### src/rtl/uart_pkg.sv
// UART register bank shared definitions: register word indices, interrupt
// bit positions, CTRL field layout.
package uart_pkg;

  // Register word indices
  localparam logic [3:0] DATA_REG     = 4'd0;
  localparam logic [3:0] STATUS_REG   = 4'd1;
  localparam logic [3:0] CTRL_REG     = 4'd2;
  localparam logic [3:0] BAUD_REG     = 4'd3;
  localparam logic [3:0] INT_EN_REG   = 4'd4;
  localparam logic [3:0] INT_STAT_REG = 4'd5;
  localparam logic [3:0] WMARK_REG    = 4'd6;
  localparam logic [3:0] LEVEL_REG    = 4'd7;
  localparam logic [3:0] TIMEOUT_REG  = 4'd8;

  // INT_STAT / INT_EN bit positions
  typedef enum logic [2:0] {
    INT_RX_WM    = 3'd0,
    INT_TX_WM    = 3'd1,
    INT_PAR_ERR  = 3'd2,
    INT_STOP_ERR = 3'd3,
    INT_RX_OVR   = 3'd4,
    INT_TX_OVF   = 3'd5,
    INT_RX_UDF   = 3'd6,
    INT_RX_TMO   = 3'd7
  } int_bit_e;

  // Bits 2..7 are the sticky (W1C) part of INT_STAT
  localparam int STICKY_LO = 2;
  localparam int STICKY_W  = 6;

  // CTRL field positions
  localparam int CTRL_UART_EN = 0;
  localparam int CTRL_STOP    = 1;
  localparam int CTRL_PARITY  = 2;
  localparam int CTRL_PAR_EN  = 3;
  localparam int CTRL_TX_EN   = 4;
  localparam int CTRL_RX_EN   = 5;

  typedef struct packed {
    logic rx_en;
    logic tx_en;
    logic parity_enable;
    logic parity;
    logic stop_bit;
    logic uart_en;
  } ctrl_t;

endpackage

### src/rtl/uart_sticky_flags.sv
// Vector of sticky flags: set pulses latch a bit, write-1-to-clear drops it;
// a set in the same cycle as a clear wins. Also exposes the next-state so
// consumers can react in the same cycle the flag is being latched.
module uart_sticky_flags #(
  parameter int W = 6
) (
  input  logic         clock,
  input  logic         reset_n,
  input  logic [W-1:0] i_set,
  input  logic [W-1:0] i_clr,
  output logic [W-1:0] o_q,
  output logic [W-1:0] o_nxt
);

  logic [W-1:0] r_q;

  assign o_nxt = (r_q & ~i_clr) | i_set;
  assign o_q   = r_q;

  // Flag register
  always_ff @(posedge clock or negedge reset_n) begin
    if (!reset_n) r_q <= '0;
    else          r_q <= o_nxt;
  end

endmodule

### src/rtl/uart_csr_bank.sv
// UART register bank between the load/store path and the UART core.
// Optional receive idle-timeout register/counter: define UART_RX_TIMEOUT_EN.
module uart_csr_bank
  import uart_pkg::*;
#(
  parameter int              DATA_BITS  = 8,
  parameter int              BAUD_W     = 16,
  parameter int              FIFO_DEPTH = 16,
  parameter int              LEVEL_W    = $clog2(FIFO_DEPTH) + 1,
  parameter logic [BAUD_W-1:0] BAUD_RESET = '0
) (
  input  logic                 clock,
  input  logic                 reset_n,
  input  logic                 bus_sel,
  input  logic                 bus_wr,
  input  logic                 bus_rd,
  input  logic [3:0]           bus_addr,
  input  logic [31:0]          bus_wdata,
  output logic [31:0]          bus_rdata,
  output logic                 irq,
  input  logic                 tx_fifo_full,
  input  logic                 rx_fifo_full,
  input  logic                 rx_fifo_empty,
  input  logic                 busy,
  input  logic [LEVEL_W-1:0]   tx_level,
  input  logic [LEVEL_W-1:0]   rx_level,
  input  logic [DATA_BITS-1:0] rx_data,
  input  logic                 rx_push,
  input  logic                 parity_err_p,
  input  logic                 stop_err_p,
  output logic                 tx_fifo_wr_en,
  output logic [DATA_BITS-1:0] tx_fifo_data,
  output logic                 rx_fifo_rd_en,
  output logic                 uart_en,
  output logic                 stop_bit,
  output logic                 parity,
  output logic                 parity_enable,
  output logic                 tx_en,
  output logic                 rx_en,
  output logic [BAUD_W-1:0]    baud_rate
);

  logic w_wr, w_rd, w_data_wr, w_data_rd, w_push, w_pop;
  logic w_rx_wm_hit, w_tx_wm_hit, w_tmo_set;
  logic [7:0]          w_ev;
  logic [STICKY_W-1:0] w_clr, w_sticky, w_sticky_nxt;
  logic [7:0]          w_stat, w_stat_nxt;
  logic [31:0]         w_timeout_rd;
  logic                w_unused;

  ctrl_t                r_ctrl;
  logic [BAUD_W-1:0]    r_baud;
  logic [7:0]           r_int_en, r_rx_wm, r_tx_wm;
  logic                 r_tx_wr_en;
  logic [DATA_BITS-1:0] r_tx_data;
  logic                 r_irq;

  assign w_wr      = bus_sel & bus_wr;
  assign w_rd      = bus_sel & bus_rd;
  assign w_data_wr = w_wr && (bus_addr == DATA_REG);
  assign w_data_rd = w_rd && (bus_addr == DATA_REG);
  assign w_push    = w_data_wr & ~tx_fifo_full;
  // Pop is combinational with the read; reset kills it immediately
  assign w_pop     = w_data_rd & ~rx_fifo_empty & reset_n;

  // Upper write-data bits and the level-only event slots have no storage
  assign w_unused = ^{bus_wdata, w_ev[1:0]};

  // TX push strobe: one cycle after the accepted DATA write
  always_ff @(posedge clock or negedge reset_n) begin
    if (!reset_n) begin
      r_tx_wr_en <= 1'b0;
      r_tx_data  <= '0;
    end else begin
      r_tx_wr_en <= w_push;
      if (w_push) r_tx_data <= bus_wdata[DATA_BITS-1:0];
    end
  end

  // Configuration registers; frame format and divisor are frozen while the
  // core is shifting so a character is never sent with mixed settings
  always_ff @(posedge clock or negedge reset_n) begin
    if (!reset_n) begin
      r_ctrl   <= '0;
      r_baud   <= BAUD_RESET;
      r_int_en <= '0;
      r_rx_wm  <= 8'd1;
      r_tx_wm  <= 8'd0;
    end else begin
      if (w_wr && bus_addr == CTRL_REG) begin
        r_ctrl.uart_en <= bus_wdata[CTRL_UART_EN];
        r_ctrl.tx_en   <= bus_wdata[CTRL_TX_EN];
        r_ctrl.rx_en   <= bus_wdata[CTRL_RX_EN];
        if (!busy) begin
          r_ctrl.stop_bit      <= bus_wdata[CTRL_STOP];
          r_ctrl.parity        <= bus_wdata[CTRL_PARITY];
          r_ctrl.parity_enable <= bus_wdata[CTRL_PAR_EN];
        end
      end
      if (w_wr && bus_addr == BAUD_REG && !(busy || r_ctrl.uart_en))
        r_baud <= bus_wdata[BAUD_W-1:0];
      if (w_wr && bus_addr == INT_EN_REG)
        r_int_en <= bus_wdata[7:0];
      if (w_wr && bus_addr == WMARK_REG) begin
        r_rx_wm <= bus_wdata[7:0];
        r_tx_wm <= bus_wdata[15:8];
      end
    end
  end

`ifdef UART_RX_TIMEOUT_EN
  logic [15:0] r_timeout, r_idle;
  logic        w_tmo_hit;

  assign w_tmo_hit    = (r_timeout != '0) && (r_idle == r_timeout);
  assign w_tmo_set    = w_tmo_hit;
  assign w_timeout_rd = {16'b0, r_timeout};

  // Timeout threshold register
  always_ff @(posedge clock or negedge reset_n) begin
    if (!reset_n)                               r_timeout <= '0;
    else if (w_wr && bus_addr == TIMEOUT_REG)   r_timeout <= bus_wdata[15:0];
  end

  // Idle counter: restarts on any rx activity or empty FIFO, parks at threshold
  always_ff @(posedge clock or negedge reset_n) begin
    if (!reset_n)                                   r_idle <= '0;
    else if (rx_push || w_pop || rx_fifo_empty)     r_idle <= '0;
    else if (!w_tmo_hit && r_ctrl.uart_en && r_ctrl.rx_en) r_idle <= r_idle + 16'd1;
  end
`else
  assign w_tmo_set    = 1'b0;
  assign w_timeout_rd = '0;
`endif

  // Interrupt event sources by INT_STAT position
  always_comb begin
    w_ev               = '0;
    w_ev[INT_PAR_ERR]  = parity_err_p;
    w_ev[INT_STOP_ERR] = stop_err_p;
    w_ev[INT_RX_OVR]   = rx_push & rx_fifo_full;
    w_ev[INT_TX_OVF]   = w_data_wr & tx_fifo_full;
    w_ev[INT_RX_UDF]   = w_data_rd & rx_fifo_empty;
    w_ev[INT_RX_TMO]   = w_tmo_set;
  end

  assign w_clr = (w_wr && bus_addr == INT_STAT_REG) ? bus_wdata[7:STICKY_LO] : '0;

  uart_sticky_flags #(.W(STICKY_W)) u_sticky (
    .clock   (clock),
    .reset_n (reset_n),
    .i_set   (w_ev[7:STICKY_LO]),
    .i_clr   (w_clr),
    .o_q     (w_sticky),
    .o_nxt   (w_sticky_nxt)
  );

  assign w_rx_wm_hit = rx_level >= r_rx_wm[LEVEL_W-1:0];
  assign w_tx_wm_hit = tx_level <= r_tx_wm[LEVEL_W-1:0];
  assign w_stat      = {w_sticky,     w_tx_wm_hit, w_rx_wm_hit};
  assign w_stat_nxt  = {w_sticky_nxt, w_tx_wm_hit, w_rx_wm_hit};

  // irq follows the flag next-state so it rises the cycle after the event
  always_ff @(posedge clock or negedge reset_n) begin
    if (!reset_n) r_irq <= 1'b0;
    else          r_irq <= r_ctrl.uart_en & |(w_stat_nxt & r_int_en);
  end

  // Read mux, combinational from the address
  always_comb begin
    bus_rdata = '0;
    case (bus_addr)
      DATA_REG:     bus_rdata = rx_fifo_empty ? 32'd0 : 32'(rx_data);
      STATUS_REG:   bus_rdata = {24'b0, r_tx_wr_en, w_pop, rx_fifo_full, tx_fifo_full,
                                 rx_fifo_empty, w_sticky[0], w_sticky[1], busy};
      CTRL_REG:     bus_rdata = {26'b0, r_ctrl};
      BAUD_REG:     bus_rdata = 32'(r_baud);
      INT_EN_REG:   bus_rdata = {24'b0, r_int_en};
      INT_STAT_REG: bus_rdata = {24'b0, w_stat};
      WMARK_REG:    bus_rdata = {16'b0, r_tx_wm, r_rx_wm};
      LEVEL_REG:    bus_rdata = (32'(rx_level) << 16) | 32'(tx_level);
      TIMEOUT_REG:  bus_rdata = w_timeout_rd;
      default:      bus_rdata = '0;
    endcase
  end

  assign rx_fifo_rd_en = w_pop;
  assign tx_fifo_wr_en = r_tx_wr_en;
  assign tx_fifo_data  = r_tx_data;
  assign irq           = r_irq;
  assign uart_en       = r_ctrl.uart_en;
  assign stop_bit      = r_ctrl.stop_bit;
  assign parity        = r_ctrl.parity;
  assign parity_enable = r_ctrl.parity_enable;
  assign tx_en         = r_ctrl.tx_en;
  assign rx_en         = r_ctrl.rx_en;
  assign baud_rate     = r_baud;

endmodule

### config.mk
export PLATFORM = ihp-sg13g2
export DESIGN_NAME = uart_csr_bank
export DESIGN_NICKNAME = d
export VERILOG_FILES = /design/src/rtl/uart_pkg.sv /design/src/rtl/uart_sticky_flags.sv /design/src/rtl/uart_csr_bank.sv
export SDC_FILE = /design/constraint.sdc
export NUM_CORES = 1
export LEC_CHECK = 0
export BUFFER_PORTS_ARGS = -buffer_cell sg13g2_buf_2
export CAP_MARGIN = 30
export CELL_PAD_IN_SITES_DETAIL_PLACEMENT = 1
export CELL_PAD_IN_SITES_GLOBAL_PLACEMENT = 2
export CORE_MARGIN = 18
export CORE_UTILIZATION = 30
export DETAILED_ROUTE_END_ITERATION = 16
export MAX_ROUTING_LAYER = Metal4
export PLACE_DENSITY_LB_ADDON = 0.3
export SETUP_SLACK_MARGIN = 0.15
export SLEW_MARGIN = 20
export SYNTH_ARGS = -nofsm -noshare
export SYNTH_HDL_FRONTEND = slang
export SYNTH_HIERARCHICAL = 1
export SYNTH_SLANG_ARGS = --single-unit
### constraint.sdc
create_clock -name clock -period 1.5 [get_ports clock]
set_input_delay 0.3 -clock clock [delete_from_list [all_inputs] [get_ports clock]]
set_output_delay 0.3 -clock clock [all_outputs]
set_load 0.005 [all_outputs]
==> impl_metrics.env, run 1 <==
export IMPL_die_x_um=177.8
export IMPL_drv_fanout=1
export IMPL_hold_path_class="in2reg"
export IMPL_remaining_drc_errors=0
export IMPL_nets=588
export IMPL_drive_above_1_share=0.3831
export IMPL_drt_initial_drc_count=189
export IMPL_cts_root_buffer="buf_8"
export IMPL_antenna_found_initial=0
export IMPL_tns_ps=0
export IMPL_critPathLaunchType="flop"
export IMPL_postCtsHoldBufs=0
export IMPL_setup_viol=0
export IMPL_ys_top_cells_by_area="dfrbpq_1, mux2_1, a22oi_1, o21ai_1, a221oi_1"
export IMPL_cap_violations=0
export IMPL_cts_sinks=62
export IMPL_ys_types=34
export IMPL_grtUsagemetal3=0.1271
export IMPL_antenna_left=0
export IMPL_critPathLaunch="r_rx_wm[1]"
export IMPL_leakagePower_uw=0.7044
export IMPL_start_util=0.3056
export IMPL_netlist_instances=319
export IMPL_clock_skew_ps=1.645
export IMPL_die_h_um=177.8
export IMPL_vias_per_cell=6.048
export IMPL_seq_power_share=0.476
export IMPL_worst_pin_slew_ps=327.3
export IMPL_max_slew_margin=0.8695
export IMPL_grt_busiest_layer="Metal2"
export IMPL_io_buffer_count=103
export IMPL_holdWs_ps=181.2
export IMPL_rsz0062_at_grt="yes"
export IMPL_pwr_share_comb=0.130
export IMPL_core_area_um2=19740
export IMPL_htree_levels=4
export IMPL_clkPwrFrac=0.393
export IMPL_synthesis_area_um2=6031
export IMPL_vias=3157
export IMPL_cts_reportedPaths_clkPinSlew_ps=30
export IMPL_timing_rr_start="r_tx_wm[0]"
export IMPL_num_io_pins=131
export IMPL_use_metal2=0.1964
export IMPL_grt_max_degree=17
export IMPL_slew_viol_final=0
export IMPL_end_kind="primary output"
export IMPL_n_fill_cell=1316
export IMPL_yosys_area_top_type="dfrbpq_1"
export IMPL_synth_seq_area_share=0.5037
export IMPL_power_net_switching_uw=1078
export IMPL_grt_pass1_wl_mm=26.91
export IMPL_area_growth_syn_to_layout_pct=49.19
export IMPL_min_delay_start="bus_wdata[9]"
export IMPL_internal_power_uw=4598
export IMPL_die_area_um2=31610
export IMPL_fmax_mhz=671.1
export IMPL_cts_tree="done"
export IMPL_gp_congestion=0.6446
export IMPL_power_density_nw_per_um2=630.9
export IMPL_finalHoldViolCount=0
export IMPL_tap_cells=0
export IMPL_grt_pass1_vias=3476
export IMPL_synth_ff_type="dfrbpq_1"
export IMPL_status="finished, violations left"
export IMPL_required_ps=1200
export IMPL_hpwl_mm=14.08
export IMPL_clock_latency_ps=290
export IMPL_finalWirelength_mm=18.54
export IMPL_clock_path_buffers=2
export IMPL_first_pass_iters=4
export IMPL_critPathArrivalTime_ps=1190
export IMPL_track_usage=0.1101
export IMPL_violations="fanout limit"
export IMPL_switching_share=0.1899
export IMPL_diodes=0
export IMPL_grt_overflow=0
export IMPL_rows=37
export IMPL_cts_made_buffers=17
export IMPL_critPathKind="reg2out"
export IMPL_post_route_min_period_ps=1490
export IMPL_power_uw=5676
export IMPL_wire_per_inst_um=35.52
export IMPL_period_share=0.9934
export IMPL_max_vdd_ir_drop_mv=6.585
export IMPL_yosys_area_top_type_share=0.5037
export IMPL_grtUsagemetal4=0.001723
export IMPL_worst_path_max_fanout=3
export IMPL_ys_warn_count=4
export IMPL_ys_ff_latch=62
export IMPL_syn_avg_cell_area_um2=18.91
## logic make-up after synthesis
family,Yosys count,share of synthesized area
buffers and inverters,47,0.06800
AO/OA/AOI/OAI,61,0.1115
AND/OR/NAND/NOR,90,0.1378
flip-flops,62,0.5037
multiplexers,58,0.1778
other,1,0.001204
## synth_stat cells (2+ instances only)
cell type / n
inv_1: 17
and2_1: 14
a22oi_1: 20
nand3_1: 6
or4_1: 3
mux2_1: 57
nand2_1: 18
nand2b_1: 6
nand4_1: 4
a21o_1: 8
o21ai_1: 19
inv_2: 6
nor2_1: 8
a21oi_1: 4
nor3_1: 8
nor2b_1: 11
a221oi_1: 10
buf_1: 16
buf_8: 3
nor2_2: 3
buf_2: 3
dfrbpq_1: 62
nor2b_2: 2
## sequential cells by signal (all words and copies together) (netlist names), 6 cells and up
| signal | cells |
|---|---|
| u_sticky/o_q | 6 |
| baud_rate | 16 |
| r_int_en | 8 |
| r_tx_wm | 8 |
| r_rx_wm | 8 |
| tx_fifo_data | 8 |
## cell usage in the layout, fill, tap and decap left out, drive strengths merged, types with 2 or more instances in the layout
master / n
buf: 214
dfrbpq: 62
mux2: 57
inv: 25
a22oi: 20
o21ai: 19
nand2: 19
and2: 14
nor2b: 13
tielo: 12
nor2: 11
a221oi: 10
a21o: 8
nor3: 8
nand2b: 7
nand3: 6
a21oi: 4
nand4: 4
or4: 3
and3: 2
## power groups by stage
stage                     Combinational (uW)  Clock [uW]  Sequential, uW
after floorplan                          302           0            2660
after global placement                   578           0            2700
after detailed placement                 590           0            2710
after CTS                                703        2270            2700
after global routing                     813        2330            2730
final                                    740        2230            2700
## stage by stage
step | cells | utilization | instance area [um^2] | setup slack (ps)
floorplan | 330 | - | 6115 | 57.55
global placement | 468 | 0.3709 | 7321 | -198.1
detailed placement | 468 | 0.3709 | 7321 | -197.7
CTS | 513 | 0.4451 | 8785 | 7.487
global route | 522 | 0.4559 | 8998 | -116.9
finish | 522 | 0.4559 | 8998 | 9.884
## path summary, 6_finish.rpt
check,end,slack [ps],depth (start not counted)
worst max register to register,irq,10,15
worst min-delay path,r_tx_wm[1],180,3
worst max-delay path,bus_rdata[1],10,7
min in group asynchronous,u_sticky/o_q[0],260,1
max in group asynchronous,r_tx_wm[7],750,3
worst min register to register,tx_fifo_data[6],320,1
## worst max-delay path: stages (launching register included)
cell	delay, ps
dfrbpq_2	190
buf_4	80
mux4_1	200
nor2b_2	60
nor3_2	40
a221oi_1	140
nand2_2	100
buf_2	100
## what timing repair did
item	CTS	global route
setup buffers	26	9
resized for setup	69	19
pin swaps	29	19
endpoints found under the setup margin	23	22
## cell type report
| class | instances | area (um^2) | share of cell area |
|---|---|---|---|
| inverters | 23 | 143.3 | 0.01593 |
| clock buffers | 17 | 749.3 | 0.08328 |
| multi-input cells | 209 | 2654 | 0.2950 |
| clock inverters | 2 | 10.89 | 0.001210 |
| tie cells | 12 | 87.09 | 0.009679 |
| flip-flops and latches | 62 | 3052 | 0.3392 |
| repair buffers | 197 | 2301 | 0.2557 |
## per-layer routing
metal   wire, um  up-vias
Metal1         -     1579
Metal2      9954     1496
Metal3      8020       82
Metal4       567        0
Metal5         0        -
Power figures use the tool's default switching activity.
==> inputs of run 2 (changes only) <==
Settings changed: CORE_MARGIN 18 to unset, CORE_UTILIZATION 30 to 31, CTS_BUF_LIST set to sg13g2_buf_4, REMOVE_ABC_BUFFERS set to 1.
==> run 2 against run 1 <==
The flow still finishes with violations (fanout limit); largest cell class unchanged; die area fell by 3.7%; register-to-register slack improved by 40 ps; clock power fell by 63%; utilization fell by 0.29 points; sequential power barely moved; count of clock-buffer cells in the layout did not move; cell count rose by 1.7%.
==> impl_metrics.env, run 2 (synthesis results as in run 1) <==
export IMPL_vias=3091
export IMPL_grt_overflow=0
export IMPL_worst_path_max_fanout=2
export IMPL_largest_register_ffs=16
export IMPL_remaining_drc_errors=0
export IMPL_power_density_nw_per_um2=493.4
export IMPL_dp_cells=475
export IMPL_end_kind="flop"
export IMPL_rsz0062_at_grt="yes"
export IMPL_antenna_left=0
export IMPL_timing_rr_start="r_tx_wm[0]"
export IMPL_mostFrequentLayoutCell="buf_2"
export IMPL_critPathArrivalTime_ps=1600
export IMPL_diodes=0
export IMPL_grt_max_degree=17
export IMPL_grtUsagemetal3=0.1299
export IMPL_cts_sinks=62
export IMPL_max_slew_margin=0.9085
export IMPL_first_pass_iters=4
export IMPL_max_vdd_ir_drop_mv=6.212
export IMPL_grtUsagemetal4=0
export IMPL_start_util=0.3184
export IMPL_clock_latency_ps=280
export IMPL_cts_made_buffers=17
export IMPL_power_uw=4234
export IMPL_wire_per_inst_um=33.90
export IMPL_violations="fanout limit"
export IMPL_grt_busiest_layer="Metal2"
export IMPL_die_h_um=174.5
export IMPL_clock_skew_ps=6.462
export IMPL_final_cell_mix="buf_2, buf_1, mux2_1"
export IMPL_holdPathEnd="r_tx_wm[1]"
export IMPL_io_buffer_count=103
export IMPL_nets=597
export IMPL_crit_chain="nor2b_2, o21ai_1, a221oi_1, buf_1, buf_1, buf_1, buf_1, buf_1, buf_1, buf_1, buf_1, buf_1, or4_1, nand3_1"
export IMPL_area_growth_syn_to_layout_pct=42.27
export IMPL_period_share=0.9671
export IMPL_num_io_pins=131
export IMPL_ff2ff_path_depth=14
export IMPL_ff2ff_setup_slack_ps=50
export IMPL_critPathLaunchType="flop"
export IMPL_hold_path_depth=3
export IMPL_cts_tree="done"
export IMPL_worst_pin_slew_ps=229.4
export IMPL_clock_path_buffers=2
export IMPL_htree_levels=4
export IMPL_vias_per_cell=5.821
export IMPL_gp_congestion=0.6584
export IMPL_drive_above_1_share=0.3785
export IMPL_postCtsHoldBufs=0
export IMPL_tap_cells=0
export IMPL_n_fill_cell=1287
export IMPL_drt_initial_drc_count=247
export IMPL_die_area_um2=30440
export IMPL_die_x_um=174.5
export IMPL_setup_ws_ps=49.29
export IMPL_cp_common_cell="buf_1"
export IMPL_drv_fanout=1
export IMPL_cts_reportedPaths_clkPinSlew_ps=40
export IMPL_grt_pass1_wl_mm=26.21
export IMPL_fmax_mhz=689.3
export IMPL_required_ps=1650
export IMPL_finalHoldViolCount=0
export IMPL_setup_viol=0
export IMPL_cts_root_buffer="buf_4"
export IMPL_critPathKind="reg2reg"
export IMPL_use_metal2=0.1936
export IMPL_cap_violations=0
export IMPL_hold_path_class="in2reg"
export IMPL_cp_slowest_cell="dfrbpq_2"
export IMPL_dp_slack_ps=-223.9
export IMPL_post_route_min_period_ps=1451
export IMPL_r2r_end="irq"
export IMPL_max_stage_delay_ps=190
export IMPL_grt_pass1_vias=3420
export IMPL_slew_viol_final=0
export IMPL_finalWirelength_mm=18.00
export IMPL_antenna_found_initial=0
export IMPL_rows=36
export IMPL_hpwl_mm=14.12
export IMPL_min_delay_start="bus_wdata[9]"
export IMPL_core_area_um2=18940
export IMPL_track_usage=0.1099
export IMPL_status="finished, violations left"
export IMPL_leakagePower_uw=0.6661
export IMPL_stdcell_count=531
## run 2: layer usage
metal	up-vias	part of all wire	wire [um]
Metal1	1599	-	-
Metal2	1421	0.52	9421
Metal3	71	0.46	8193
Metal4	0	0.022	388
Metal5	-	0	0
## run 2: final cells by class
class | count | area, um^2 | area share
tie | 12 | 87.09 | 0.01015
timing repair buffer | 206 | 2375 | 0.2768
sequential | 62 | 3048 | 0.3553
multi-input combinational | 209 | 2673 | 0.3115
clock inverter | 2 | 10.89 | 0.001269
inverter | 23 | 139.7 | 0.01628
clock buffer | 17 | 246.8 | 0.02876
## run 2: worst max-delay path by stage
| stage | to | slack (ps) | cells past startpoint | from |
|---|---|---|---|---|
| after global placement | irq | -220 | 12 | bus_addr[3] |
| after global routing | irq | -70 | 14 | r_tx_wm[0] |
| final | irq | 50 | 14 | r_tx_wm[0] |
| after CTS | bus_rdata[0] | 70 | 6 | r_rx_wm[1] |
| after floorplan | irq | 50 | 10 | bus_addr[3] |
| after detailed placement | irq | -220 | 12 | bus_addr[3] |
## run 2: timing repair
action,4_1_cts,5_1_grt
gates resized for setup,69,15
pin swaps,39,16
endpoints found under the setup margin,23,18
setup buffers,29,8
## run 2: power breakdown
part           internal, uW  total (uW)  switching, uW
Sequential             2560        2680            123
Combinational           424         734            310
Clock                   415         817            401
## run 2: critical path: cells and delay by family, from the launching register on
| kind | cells | cell delay [ps] |
|---|---|---|
| compound gates | 2 | 250 |
| buf+inv | 9 | 650 |
| flops | 1 | 190 |
| simple gates | 3 | 240 |
## run 2: stage by stage
stage               TNS [ps]  hold slack [ps]  cell area [um^2]  utilization
floorplan                  0            292.8              5837            -
global placement       -4579            309.4              7392       0.3902
detailed placement     -4825            309.7              7392       0.3902
CTS                        0            169.9              8386       0.4427
global route          -65.27            161.9              8580       0.4530
finish                     0            184.5              8580       0.4530
==> inputs of run 3 (changes only) <==
==> constraint.sdc (replaced) <==
create_clock -name clock -period 1.5 [get_ports clock]
set_input_delay 0.225 -clock clock [delete_from_list [all_inputs] [get_ports clock]]
set_output_delay 0.225 -clock clock [all_outputs]
set_load 0.005 [all_outputs]
==> run 3 against run 2 <==
The run still ends with fanout limit unresolved; clock power grew 0.6%; final area shrank 6.8%; die area is the same; sequential power about the same; via count is 1.0% lower; cell count down 4.1%; total power decreased by 1.6%; first-iteration DRC count shrank 45%; register-to-register slack gained 110 ps; maximum frequency grew 6.9%; critical path type is now reg2out; largest power group unchanged.
==> impl_metrics.env, run 3 (synthesis results as in run 1) <==
export IMPL_die_h_um=174.5
export IMPL_antenna_left=0
export IMPL_area_growth_syn_to_layout_pct=32.64
export IMPL_first_pass_iters=4
export IMPL_die_area_um2=30440
export IMPL_clock_latency_ps=270
export IMPL_dp_cells=467
export IMPL_grt_max_degree=17
export IMPL_core_area_um2=18940
export IMPL_violations="fanout limit"
export IMPL_critPathArrivalTime_ps=1130
export IMPL_cp_slowest_cell="dfrbpq_2"
export IMPL_hpwl_mm=13.96
export IMPL_vias_per_cell=6.010
export IMPL_crit_chain="mux4_1, nor2b_2, nor3_2, a221oi_1, nand2_1, buf_2"
export IMPL_stdcell_count=509
export IMPL_io_buffer_count=103
export IMPL_grt_pass1_vias=3368
export IMPL_required_ps=1270
export IMPL_setup_ws_ps=143.3
export IMPL_slew_viol_final=0
export IMPL_mostFrequentLayoutCell="buf_2"
export IMPL_pwr_share_comb=0.157
export IMPL_start_util=0.3184
export IMPL_fmax_mhz=737.1
export IMPL_largest_register_ffs=16
export IMPL_vias=3059
export IMPL_switching_share=0.1967
export IMPL_grt_overflow=0
export IMPL_clock_path_buffers=2
export IMPL_die_x_um=174.5
export IMPL_track_usage=0.1072
export IMPL_cts_reportedPaths_clkPinSlew_ps=40
export IMPL_period_share=0.9044
export IMPL_worst_path_max_fanout=4
export IMPL_drt_metal2_wl_mm=9.281
export IMPL_critPathKind="reg2out"
export IMPL_max_stage_delay_ps=200
export IMPL_path_delay_family="simple AND/OR/NAND/NOR gates"
export IMPL_grt_pass1_wl_mm=25.52
export IMPL_rsz0062_at_grt="yes"
export IMPL_finalHoldViolCount=0
export IMPL_diodes=0
export IMPL_clkPwrFrac=0.197
export IMPL_dr_wl_metal4_um=259
export IMPL_tap_cells=0
export IMPL_finalWirelength_mm=17.63
export IMPL_end_kind="primary output"
export IMPL_postCtsHoldBufs=0
export IMPL_clock_skew_ps=4.837
export IMPL_final_cell_mix="buf_2, mux2_1, dfrbpq_1"
export IMPL_power_net_switching_uw=819.9
export IMPL_internal_power_uw=3347
export IMPL_cts_tree="done"
export IMPL_max_slew_margin=0.8782
export IMPL_post_route_min_period_ps=1357
export IMPL_gp_congestion=0.6603
export IMPL_cts_root_buffer="buf_4"
export IMPL_antenna_found_initial=0
export IMPL_cp_num_buf_inv=1
export IMPL_drv_fanout=1
export IMPL_cap_violations=0
export IMPL_dp_slack_ps=-125.6
export IMPL_num_io_pins=131
export IMPL_cts_made_buffers=17
export IMPL_wire_per_inst_um=34.64
export IMPL_htree_levels=4
export IMPL_remaining_drc_errors=0
export IMPL_max_vdd_ir_drop_mv=5.271
export IMPL_cts_sinks=62
export IMPL_hold_path_class="in2reg"
export IMPL_seq_power_share=0.645
export IMPL_rows=36
export IMPL_power_density_nw_per_um2=520.9
export IMPL_routed_wl_metal3_mm=8.094
export IMPL_critPathLaunchType="flop"
export IMPL_nets=575
export IMPL_setup_viol=0
export IMPL_leakagePower_uw=0.6882
export IMPL_drt_initial_drc_count=136
export IMPL_drive_above_1_share=0.3517
export IMPL_status="finished, violations left"
export IMPL_worst_pin_slew_ps=305.5
[run 3: final timing paths]
path,endpoint,slack [ps],depth (start not counted),startpoint
worst min-delay path,r_rx_wm[0],130,2,bus_wdata[0]
min in group asynchronous,r_tx_wm[2],330,2,reset_n
worst max-delay path,bus_rdata[1],140,6,r_rx_wm[1]
worst max register to register,irq,160,13,r_tx_wm[1]
worst min register to register,tx_fifo_data[4],320,1,tx_fifo_data[4]
max in group asynchronous,tx_en,860,3,reset_n
[run 3: metal layers]
metal | vias up | GRT usage | share of wire
Metal1 | 1552 | - | -
Metal2 | 1463 | 0.1873 | 0.53
Metal3 | 44 | 0.1278 | 0.46
Metal4 | 0 | 0 | 0.015
Metal5 | - | - | 0
[run 3: power groups by stage]
stage	clock network (uW)	logic [uW]	registers (uW)
after floorplan	0	276	2660
after global placement	0	572	2700
after detailed placement	0	585	2710
after CTS	845	631	2690
after global routing	915	721	2720
final	822	656	2690
[run 3: final cells by class]
cell class              count  area, um^2
clock buffers              17       246.8
clock inverters             2       10.89
fillers                  1326       10940
inverters                  23       137.9
multi-input cells         209        2618
flip-flops and latches     62        3048
tie cells                  12       87.09
repair buffers            184        1851
[run 3: metrics by stage]
step                area, um^2  total power, uW  utilization  setup TNS, ps  hold WS [ps]
floorplan                 5837             2940            -              0         292.8
global placement          7252             3275       0.3829          -1182         309.2
detailed placement        7252             3291       0.3829          -1980         308.7
CTS                       7746             4165       0.4089              0         109.7
global route              8000             4352       0.4223              0         96.21
finish                    8000             4167       0.4223              0         127.2
[run 3: worst reg2reg max path: stages, from the launching register on]
cell and delay, ps:
dfrbpq_1 180, inv_1 60, o21ai_1 100, a221oi_1 100, buf_1 90, buf_1 60
buf_1 60, buf_1 60, buf_1 60, buf_1 60, buf_1 60, buf_1 60
or4_1 210, nand3_1 40
[run 3: repair_timing]
item / 4_1_cts / 5_1_grt
setup buffers: 13 / 10
endpoints found under the setup margin: 17 / 18
pin swaps: 8 / 12
resized for setup: 29 / 23
gates cloned: 0 / 0
